File: src/rtl/sub1_stream.sv
// rtl/sub1_stream.sv - streaming x-1 decrement with borrow, buffered in an output FIFO (option: SUB1_STREAM_SATURATE_EN)
module sub1_stream #(
  parameter int WIDTH = 8,
  parameter int DEPTH = 2
) (
  input  logic             clk,
  input  logic             reset,
  input  logic             in_valid,
  output logic             in_ready,
  input  logic [WIDTH-1:0] in_data,
  output logic             out_valid,
  input  logic             out_ready,
  output logic [WIDTH-1:0] out_data,
  output logic             out_borrow,
  output logic [15:0]      count
);

  localparam int AW = $clog2(DEPTH);
  localparam logic [AW:0] FULL_OCC = DEPTH[AW:0];

  logic [WIDTH:0]   mem [DEPTH];
  logic [AW-1:0]    wr_ptr;
  logic [AW-1:0]    rd_ptr;
  logic [AW:0]      occ;
  logic             run;
  logic             push;
  logic             pop;
  logic             in_borrow;
  logic [WIDTH-1:0] in_result;
  logic [WIDTH:0]   head;

  // run holds in_ready low in the cycle following any reset edge
  assign in_ready  = run && (occ < FULL_OCC);
  assign out_valid = (occ != '0);
  assign push      = in_valid && in_ready;
  assign pop       = out_valid && out_ready;
  assign head      = mem[rd_ptr];
  assign out_data   = out_valid ? head[WIDTH-1:0] : '0;
  assign out_borrow = out_valid ? head[WIDTH] : 1'b0;

  // Decrement the incoming operand; zero either wraps to all ones or clamps at zero
  always_comb begin
    in_borrow = (in_data == '0);
`ifdef SUB1_STREAM_SATURATE_EN
    in_result = in_borrow ? '0 : in_data - 1'b1;
`else
    in_result = in_data - 1'b1;
`endif
  end

  // FIFO storage: entries are not reset, out_valid gates their visibility
  always_ff @(posedge clk) begin
    if (!reset && push) begin
      mem[wr_ptr] <= {in_borrow, in_result};
    end
  end

  // Pointers, occupancy, delivered-result counter and post-reset ready gate
  always_ff @(posedge clk) begin
    if (reset) begin
      wr_ptr <= '0;
      rd_ptr <= '0;
      occ    <= '0;
      count  <= '0;
      run    <= 1'b0;
    end else begin
      run <= 1'b1;
      if (push) begin
        wr_ptr <= wr_ptr + 1'b1;
      end
      if (pop) begin
        rd_ptr <= rd_ptr + 1'b1;
        count  <= count + 16'd1;
      end
      case ({push, pop})
        2'b10:   occ <= occ + 1'b1;
        2'b01:   occ <= occ - 1'b1;
        default: occ <= occ;
      endcase
    end
  end

endmodule

File: config.mk
export PLATFORM = ihp-sg13g2
export DESIGN_NAME = sub1_stream
export DESIGN_NICKNAME = d
export VERILOG_FILES = /design/src/rtl/sub1_stream.sv
export SDC_FILE = /design/constraint.sdc
export NUM_CORES = 1
export LEC_CHECK = 0
export BUFFER_PORTS_ARGS = -buffer_cell sg13g2_buf_2
export CELL_PAD_IN_SITES_DETAIL_PLACEMENT = 2
export CELL_PAD_IN_SITES_GLOBAL_PLACEMENT = 2
export CORE_MARGIN = 24
export CORE_UTILIZATION = 30
export CTS_CLUSTER_SIZE = 7
export DETAILED_ROUTE_END_ITERATION = 8
export PLACE_DENSITY_LB_ADDON = 0.1
export SYNTH_ARGS = -nofsm -noshare
export SYNTH_HDL_FRONTEND = slang
export SYNTH_SLANG_ARGS = --single-unit
File: constraint.sdc
create_clock -name clk -period 1.6 [get_ports clk]
set_input_delay 0.24 -clock clk [delete_from_list [all_inputs] [get_ports clk]]
set_output_delay 0.24 -clock clk [all_outputs]
set_load 0.01 [all_outputs]
### Word-level counts from Yosys, hierarchy flattened

Memories as Yosys holds them, arrays and structs flattened. A register that Yosys moved wholly into a read port is not among the register bits.
Cells that the tools add are included.

| operators by class | value |
|---|---|
| $add $sub $neg | 6 |
| magnitude comparators | 1 |
| equality and inequality tests | 2 |
| muxes and demuxes | 8 |
| reduce and logical (&&, ||, !) cells | 8 |

Operators by type and width:

| operator | count |
|---|---|
| $add 16x1->16 const B | 1 |
| $logic_not 8->1 | 1 |
| $mux 8 | 1 |
| $sub 8x1->8 const B | 1 |
| $mux 1 | 6 |
| $logic_and 1x1->1 | 4 |
| $pmux 2 s2 | 1 |
| $reduce_bool 2->1 | 2 |
| $add 1x1->1 const B | 2 |
| $add 2x1->2 const B | 1 |
| $eq 2x1->1 const B | 1 |
| $eq 2x2->1 const B | 1 |
| $lt 2x2->1 const B | 1 |
| $sub 2x1->2 const B | 1 |
| $logic_not 1->1 | 1 |

| storage, ports and cells | value |
|---|---|
| bits in registers | 21 |
| RAM bits | 18 |
| bits of input ports | 12 |
| output and inout bits | 27 |
| word-level logic and storage cells | 31 |
| memories | 1 |

Memories:

| name | words | bits a word | rd ports | clocked after Yosys merged registers in | write ports | line | text |
|---|---|---|---|---|---|---|---|
| mem | 2 | 9 | 1 | 1 | 1 | 21 | `logic [WIDTH:0] mem [DEPTH];` |

### Longest topological paths before layout

Gate-level depths: netlist of run 1.

| depth | value |
|---|---|
| word-level depth | 6 |
| depth in mapped cells | 7 |
| gate-level depth less buffers | 5 |

### Worst setup path before layout of run 1

OpenSTA, ideal clock, no wires.

| path | value |
|---|---|
| path type | reg2reg |
| start point | reg occ[1] |
| end point | reg count[10] |
| library setup time | 118 ps |
| arrival | 959 ps |
| required time | 1482 ps |
| path slack | 523 ps |
| stages on the path, launching flop included | 7 |
| path buffers | 2 |
| clock period less this slack | 1077 ps |
| cells stage by stage | dfrbpq_1 -> buf_8 -> o21ai_1 -> buf_4 -> nor4_2 -> nand4_1 -> mux2_1 |

| between the ends | value |
|---|---|
| longest elaborated chain between the ends | 2 |

RTL lines:

| what | line | text |
|---|---|---|
| from (decl) | 24 | `logic [AW:0] occ;` |
| from (signal assigned) | 76 | `2'b10: occ <= occ + 1'b1;` |
| from (signal assigned) | 77 | `2'b01: occ <= occ - 1'b1;` |
| $reduce_bool 2->1 | 34 | `assign out_valid = (occ != '0);` |
| $logic_and 1x1->1 | 36 | `assign pop = out_valid && out_ready;` |
| to (signal assigned) | 73 | `count <= count + 16'd1;` |
| to (decl) | 15 | `output logic [15:0] count` |

Every way passes these cells.
A chain may end at the register's enable or synchronous reset.

### Worst setup path after layout of run 1

Ends and elaborated chain as after synthesis.

==> results of run 1 <==
cells in the final DEF, fill, tap and decap left out, drive strengths merged:
cell type,synthesis,final
and2,1,1
nor4,5,5
and4,2,2
nand2,17,17
or3,1,1
dfrbpq,40,40
nand3,2,2
a21oi,27,27
o21ai,7,7
xnor2,10,10
nand2b,11,11
mux2,13,13
xor2,4,4
nand3b,2,2
inv,8,8
nor3,5,5
tiehi,1,40
or4,1,1
nand4,4,4
nor2b,11,11
buf,10,59
nor2,34,34
final timing paths:
| kind | cells past startpoint | start | to | slack [ps] |
|---|---|---|---|---|
| setup / recovery | 4 | occ[1] | count[10] | 270 |
| hold / removal | 2 | reset | run | 140 |
| setup reg to reg | 4 | occ[1] | count[10] | 270 |
| hold reg to reg | 2 | mem[1][2] | mem[1][2] | 310 |
final cells by class:
cell class	instances	share of cell area
flip-flops and latches	40	0.441
inverters	8	0.00979
multi-input cells	157	0.358
clock buffers	9	0.0294
repair buffers	50	0.0971
tie cells	40	0.0653
per-stage QoR:
step	cells	setup slack [ps]	power, W
finish	304	273	0.00216
global route	304	118	0.00226
CTS	304	255	0.00219
detailed placement	295	231	0.00174
global placement	295	295	0.00173
floorplan	255	523	0.00167
cells by family (layout without fill, tap and decap cells):
group           after synthesis  in the layout  share of synthesized area
simple gates                 96             96                      0.228
flops                        40             40                      0.530
compound gates               34             34                     0.0834
buf+inv                      18             67                     0.0383
xor+xnor                     14             14                     0.0549
mux                          13             13                     0.0638
other cells                   1             40                    0.00196
routing by layer:
metal	track usage	part of all wire	vias up	wire length, um
Metal4	0	0.0011	0	8
Metal5	0	0	-	0
Metal3	0.0693	0.45	4	3400
Metal2	0.105	0.54	681	4070
Metal1	-	-	892	-
flip-flops by register name (all words and copies together) (netlist names), named ones only:
register and count:
wr_ptr 1, run 1, mem 18, occ 2, count 16, rd_ptr 1
report_power, final:
part	total, W	switching [W]	internal [W]
Clock	0.000442	0.000235	0.000206
Sequential	0.00154	0.0000421	0.00150
Combinational	0.000179	0.0000968	0.0000825
==> results.env, run 1 <==
CRITICAL_PATH.SLOWEST_CELL='nor4_2'
COUNT_OF_ANTENNA_DIODES_IN_THE_LAYOUT=0
REGAREA_MM2=0.00196
FILLERS=818
MAXIMUM_CLOCK_FREQUENCY_MHz=753
BUFFER_CELL_DRIVING_THE_CLOCK_TREE_ROOT='buf_4'
DRIVE_GT1_FRAC=0.161
ARRIVAL_PS=1450
TRITONCTS='done'
CLK_LATENCY_PS=230
YOSYS_MOST_USED_DFF='dfrbpq_1'
TOP_LEVEL_PORTS=39
SYNTH_TOP_AREA_FRAC=0.530
PWR_DENSITY_CELL_mW_PER_MM2=487
PERIOD_NEEDED_PS=1330
ANTENNA_VIOLATIONS_BEFORE_REPAIR=0
CORE_AREA_MM2=0.0117
FIRST_PASS_ITERS=4
CTS.CLK_SLEW.WORST_PATHS_PS=40
FP-ROW-COUNT=28
TOTAL_WIRE_LENGTH_UM=7480
MAX_STAGE_DELAY_PS=350
NUMBER_OF_CLOCK_BUFFERS_INSERTED_BY_TRITONCTS=9
P_LEAK_nW=462
TIMING.FINAL.CRIT_SHARE=0.830
FINALHOLDVIOLCOUNT=0
WORST-SLEW-PIN-TRANSITION_PS=469
DIE_Y_UM=159
TIMING.CRITICAL_PATH.CELLS='o21ai_1, nor4_2, nand4_1, mux2_1'
FLOORPLAN.DIE.WIDTH_UM=159
OUTCOME='complete, no violations'
START_UTIL=0.315
TOP_CELL_FAMILY_BY_DELAY_ON_THE_CRITICAL_PATH='simple AND/OR/NAND/NOR gates'
DRV_FANOUT=0
CP_NUM_BUF_INV=0
WIRE_LENGTH_OF_THE_FIRST_GLOBAL_ROUTING_PASS_UM=12000
RELSLEWSLACK=0.813
UNREPAIRED_SETUP_ENDPOINTS_AFTER_GLOBAL_ROUTING='no'
SETUP_VIOL=0
FINAL_CELL_AREA_MM2=0.00445
POST_DP_CELL_AREA_MM2=0.00432
AREAGROWTHSYNTHTOFINISH_PCT=20.2
HOLD_WS_PS=140
GLOBAL_ROUTE.USAGE.TOTAL=0.0426
DRV_CAP=0
GRT_OVERFLOW_TOTAL=0
HOLD_PATH.CLASS='in -> reg'
YOSYSWARNINGCOUNT=1
FINAL_CORE_UTILIZATION=0.379
CTS.HTREE.LEVELS=3
DRT_VIA_DENSITY=5.19
TIMING.CLOCK.SKEW_PS=5.53
AVGROUTEDWIREPERCELL_UM=24.6
POST-DP-HPWL_UM=5850
POST-SYNTH-TOP-AREA-CELL='dfrbpq_1'
CRITPATHKIND='reg -> reg'
YS_TOP_CELLS_BY_COUNT='dfrbpq_1 (40), nor2_1 (34), a21oi_1 (27)'
MULTI_INPUT_COMB_AREA_MM2=0.00159
VIAS=1577
PLACEMENT.IO_BUFFERS=38
SYNTH_SEQ_AREA_SHARE=0.530
NETLIST_AREA_MM2=0.00370
MAIN_AREA_CONTRIBUTORS_AFTER_SYNTHESIS='dfrbpq_1 (53%), nor2_1 (6.7%), a21oi_1 (6.6%)'
POST_CTS.REPAIR.SETUP_BUFFERS=0
CTS_HOLD_REPAIR.BUFFERS=0
MAX_SLEW_VIOLATION_TOTAL_FROM_THE_FINAL_REPORT=0
GPL.FINAL_WEIGHTED_CONGESTION=0.491
MAX-CLOCK-PATH-BUFFERS=2
NUM-NETS-FINAL=318
YOSYS_REGISTER_BITS=40
GRT_START_MAX_NET_PINS=9
ENDPOINT_CLASS_OF_THE_CRITICAL_PATH='register'
PEAKVDDDROP_uV=4730
POST_CTS.RESIZED_INSTANCES=0
DIE_AREA_MM2=0.0253
YOSYS.CELL_COUNT.TOP_TYPE='dfrbpq_1'
SYN_INST=216
DRTITER0DRC=56
ROUTE.DETAILED.DRC=0
REQUIRED_PS=1720
FIRST_GLOBAL_VIAS=1849
CRITPATHLAUNCHTYPE='register'
POSTSYNTHAREAPERCELL_UM2=17.1
CLK_SINK_COUNT=40
WELL_TAP_COUNT=0
DETAIL-ROUTE-ANTENNA-NETS=0
SETUP_TNS_PS=0
CRIT_PATH_MAX_FANOUT=8
DISTINCT_CELL_TYPE_COUNT_AFTER_SYNTHESIS=26
(Power assumes the default switching activity.)
==> inputs of run 2 (changes only) <==
- ABC_AREA: unset -> 1
- clock period: 1.6 -> 1.1 ns (I/O delays scaled with it)
==> run 2 against run 1 <==
Die area fell by 3.5%. Design area rose by 2.9%. Combinational power rose by 130%. Critical endpoint is now count[6]. Largest cell class unchanged. Largest power group unchanged. Highest routed layer unchanged.
==> results.env, run 2 <==
DETAIL_ROUTE.WIRELENGTH.METAL2_UM=4460  # +9.5%
CRITPATHLAUNCHTYPE='register'
HOLD_PATH_DEPTH=2  # unchanged
DRV_CAP=0  # unchanged
PWR_DENSITY_CELL_mW_PER_MM2=730  # +50%
DIE_Y_UM=156  # -1.8%
CTS.CLK_SLEW.WORST_PATHS_PS=50  # about the same
FP-ROW-COUNT=27  # -3.6%
NETLIST_AREA_MM2=0.00351  # -5.1%
DRIVE_GT1_FRAC=0.242  # +0.0806
FILLERS=769  # -6.0%
MAX_SLEW_VIOLATION_TOTAL_FROM_THE_FINAL_REPORT=0  # unchanged
WELL_TAP_COUNT=0  # unchanged
NUMBER_OF_CLOCK_BUFFERS_INSERTED_BY_TRITONCTS=9  # unchanged
DRV_FANOUT=0  # unchanged
DETAIL-ROUTE-ANTENNA-NETS=0  # unchanged
LAYOUT.CELLS.MOST_COMMON_LIST='buf_2 (41), tiehi (40), dfrbpq_1 (37)'
PLACEMENT.IO_BUFFERS=38  # unchanged
CP_NUM_BUF_INV=0  # unchanged
MAX_STAGE_DELAY_PS=200  # -150 ps
YS_TOP_CELLS_BY_COUNT='dfrbpq_1 (40), nand2_1 (32), nor2_1 (24)'
TOTAL_WIRE_LENGTH_UM=7660  # +2.4%
FINAL_CORE_UTILIZATION=0.415  # +0.0362
CRITPATHKIND='reg -> reg'
INSTANCES_NO_FILL=335  # +10%
TIMING.FINAL.CRIT_SHARE=0.914  # +0.0843
WORSTREGTOREGCELLS=8  # +4
METAL3_WIRELENGTH_FROM_DETAILED_ROUTING_UM=3170  # -6.8%
WL_METAL4_UM=30  # +280%
REQUIRED_PS=1210  # -510 ps
AREAGROWTHSYNTHTOFINISH_PCT=30.3
SETUP_VIOL=0  # unchanged
GRT_START_MAX_NET_PINS=9  # unchanged
START_UTIL=0.319  # +0.00344
FINAL_CELL_AREA_MM2=0.00458  # +2.9%
HOLD_PATH.CLASS='in -> reg'
ARRIVAL_PS=1120  # -330 ps
PERIOD_NEEDED_PS=1010  # -322 ps
FLOORPLAN.DIE.WIDTH_UM=156  # -1.8%
ROUTE.DETAILED.DRC=0  # unchanged
TIMING.CRITICAL_PATH.CELLS='nand2_1, nand2b_2, nor2b_2, nand2_2, nor2b_2, and2_2, nor2_1, nor2_1'
POST-SYNTH-TOP-AREA-CELL='dfrbpq_1'
CRITICAL_PATH_CELL_COUNT=8  # +4
CRITICAL_PATH.SLOWEST_CELL='dfrbpq_2'
SYNTH_SEQ_AREA_SHARE=0.558  # +0.0282
OUTCOME='complete, no violations'
TOP_LEVEL_PORTS=39  # unchanged
MAIN_AREA_CONTRIBUTORS_AFTER_SYNTHESIS='dfrbpq_1 (56%), nand2_1 (6.6%), a21oi_1 (5.7%)'
CLK_SINK_COUNT=40  # unchanged
VIAS=1630  # +3.4%
PEAKVDDDROP_uV=6880  # +46%
POST-DP-HPWL_UM=6210  # +6.2%
CTS.HTREE.LEVELS=3  # unchanged
AVGROUTEDWIREPERCELL_UM=22.9  # -7.1%
GPL.FINAL_WEIGHTED_CONGESTION=0.512  # +4.4%
SYN_INST=215  # -0.46%
TOP_CELL_FAMILY_BY_DELAY_ON_THE_CRITICAL_PATH='simple AND/OR/NAND/NOR gates'
YOSYS_MOST_USED_DFF='dfrbpq_1'
CTS_HOLD_REPAIR.BUFFERS=0  # unchanged
REGISTERS.TOP_BY_FF_COUNT='mem'
P_LEAK_nW=412  # -11%
YOSYS_REGISTER_BITS=40  # unchanged
CRIT_PATH_MAX_FANOUT=5  # -3
TOTAL_POWER_W=0.00334  # +54%
ANTENNA_VIOLATIONS_BEFORE_REPAIR=0  # unchanged
DP_CELLS=317  # +7.5%
DRT_VIA_DENSITY=4.87  # -6.2%
NUM-NETS-FINAL=349  # +9.7%
CORE_AREA_MM2=0.0110  # -6.1%
UNREPAIRED_SETUP_ENDPOINTS_AFTER_GLOBAL_ROUTING='yes'
TRITONCTS='done'
YOSYSWARNINGCOUNT=1  # unchanged
FINALHOLDVIOLCOUNT=0  # unchanged
CLK_LATENCY_PS=230  # about the same
BUFFER_CELL_DRIVING_THE_CLOCK_TREE_ROOT='buf_4'
YOSYS.CELL_COUNT.TOP_TYPE='dfrbpq_1'
ENDPOINT_CLASS_OF_THE_CRITICAL_PATH='register'
MAXIMUM_CLOCK_FREQUENCY_MHz=995  # +32%
MOSTFREQUENTLAYOUTCELL='buf_2'
SYNTH_TOP_AREA_FRAC=0.558  # +0.0282
REGISTERS_WITH_THE_MOST_FLIP_FLOPS='mem x18, count x16, occ x2'
DISTINCT_CELL_TYPE_COUNT_AFTER_SYNTHESIS=26  # unchanged
RELSLEWSLACK=0.927  # +0.114
DRTITER0DRC=85  # +52%
TIMING.CLOCK.SKEW_PS=5.27  # -0.267 ps
MAX-CLOCK-PATH-BUFFERS=2  # unchanged
FIRST_GLOBAL_VIAS=1862  # +0.70%
WIRE_LENGTH_OF_THE_FIRST_GLOBAL_ROUTING_PASS_UM=12100  # +1.6%
LARGEST_REGISTER_FF_COUNT=18  # unchanged
FIRST_PASS_ITERS=4  # unchanged
GLOBAL_ROUTE.USAGE.TOTAL=0.0452  # +0.00261
POSTSYNTHAREAPERCELL_UM2=16.3  # -4.6%
POST_DP_CELL_AREA_MM2=0.00432  # about the same
DIE_AREA_MM2=0.0244  # -3.5%
WORST-SLEW-PIN-TRANSITION_PS=184  # -285 ps
GRT_OVERFLOW_TOTAL=0  # unchanged
COUNT_OF_ANTENNA_DIODES_IN_THE_LAYOUT=0  # unchanged
SETUP_TNS_PS=0  # unchanged
ROUTED.TOP_LAYER='Metal4'
==> run 2: where the power goes <==
part	internal (W)	switching (W)	total, W
registers	0.00222	0.0000643	0.00229
logic	0.000187	0.000218	0.000405
clock network	0.000300	0.000346	0.000646
==> run 2: routing by layer <==
metal / GRT usage / vias to the layer above
Metal2: 0.118 / 692
Metal1: - / 932
Metal4: 0 / 0
Metal5: 0 / -
Metal3: 0.0683 / 6
==> run 2: final timing paths <==
path,startpoint,end,slack (ps)
setup / recovery,count[1],count[6],90
hold / removal,reset,occ[0],120
setup reg to reg,count[1],count[6],90
hold reg to reg,rd_ptr,register,300
==> run 2: layout make-up <==
| cell class | instances | area (um^2) | share of cell area |
|---|---|---|---|
| clock buffer | 9 | 131 | 0.0285 |
| inverter | 23 | 134 | 0.0293 |
| multi-input combinational | 147 | 1400 | 0.305 |
| sequential | 40 | 1970 | 0.429 |
| tie | 40 | 290 | 0.0634 |
| timing repair buffer | 76 | 659 | 0.144 |
==> run 2: timing repair <==
| item | in CTS | in global routing |
|---|---|---|
| resized for setup | 3 | 16 |
| setup buffers | 0 | 9 |
| pin swaps | 0 | 4 |
| setup endpoints to repair | 8 | 17 |
==> run 2: cell families (layout without fill, tap and decap cells) <==
| logic type | Yosys count | in the layout | synth area share |
|---|---|---|---|
| simple gates | 94 | 94 | 0.229 |
| compound gates | 42 | 42 | 0.108 |
| flops | 40 | 40 | 0.558 |
| buf+inv | 27 | 108 | 0.0511 |
| mux | 6 | 6 | 0.0310 |
| xor+xnor | 5 | 5 | 0.0207 |
| other cells | 1 | 40 | 0.00207 |
==> run 2: worst reg2reg max path, delay by kind of cell (launching register included) <==
| family | cells | stage delay, ps |
|---|---|---|
| simple gates | 8 | 690 |
| flops | 1 | 200 |
==> run 2: metrics by stage <==
stage | setup WS (ps) | hold slack (ps)
detailed placement | 11.0 | 286
finish | 94.7 | 121
floorplan | 131 | 224
CTS | 3.22 | 130
global route | -18.9 | 120
global placement | 42.2 | 274
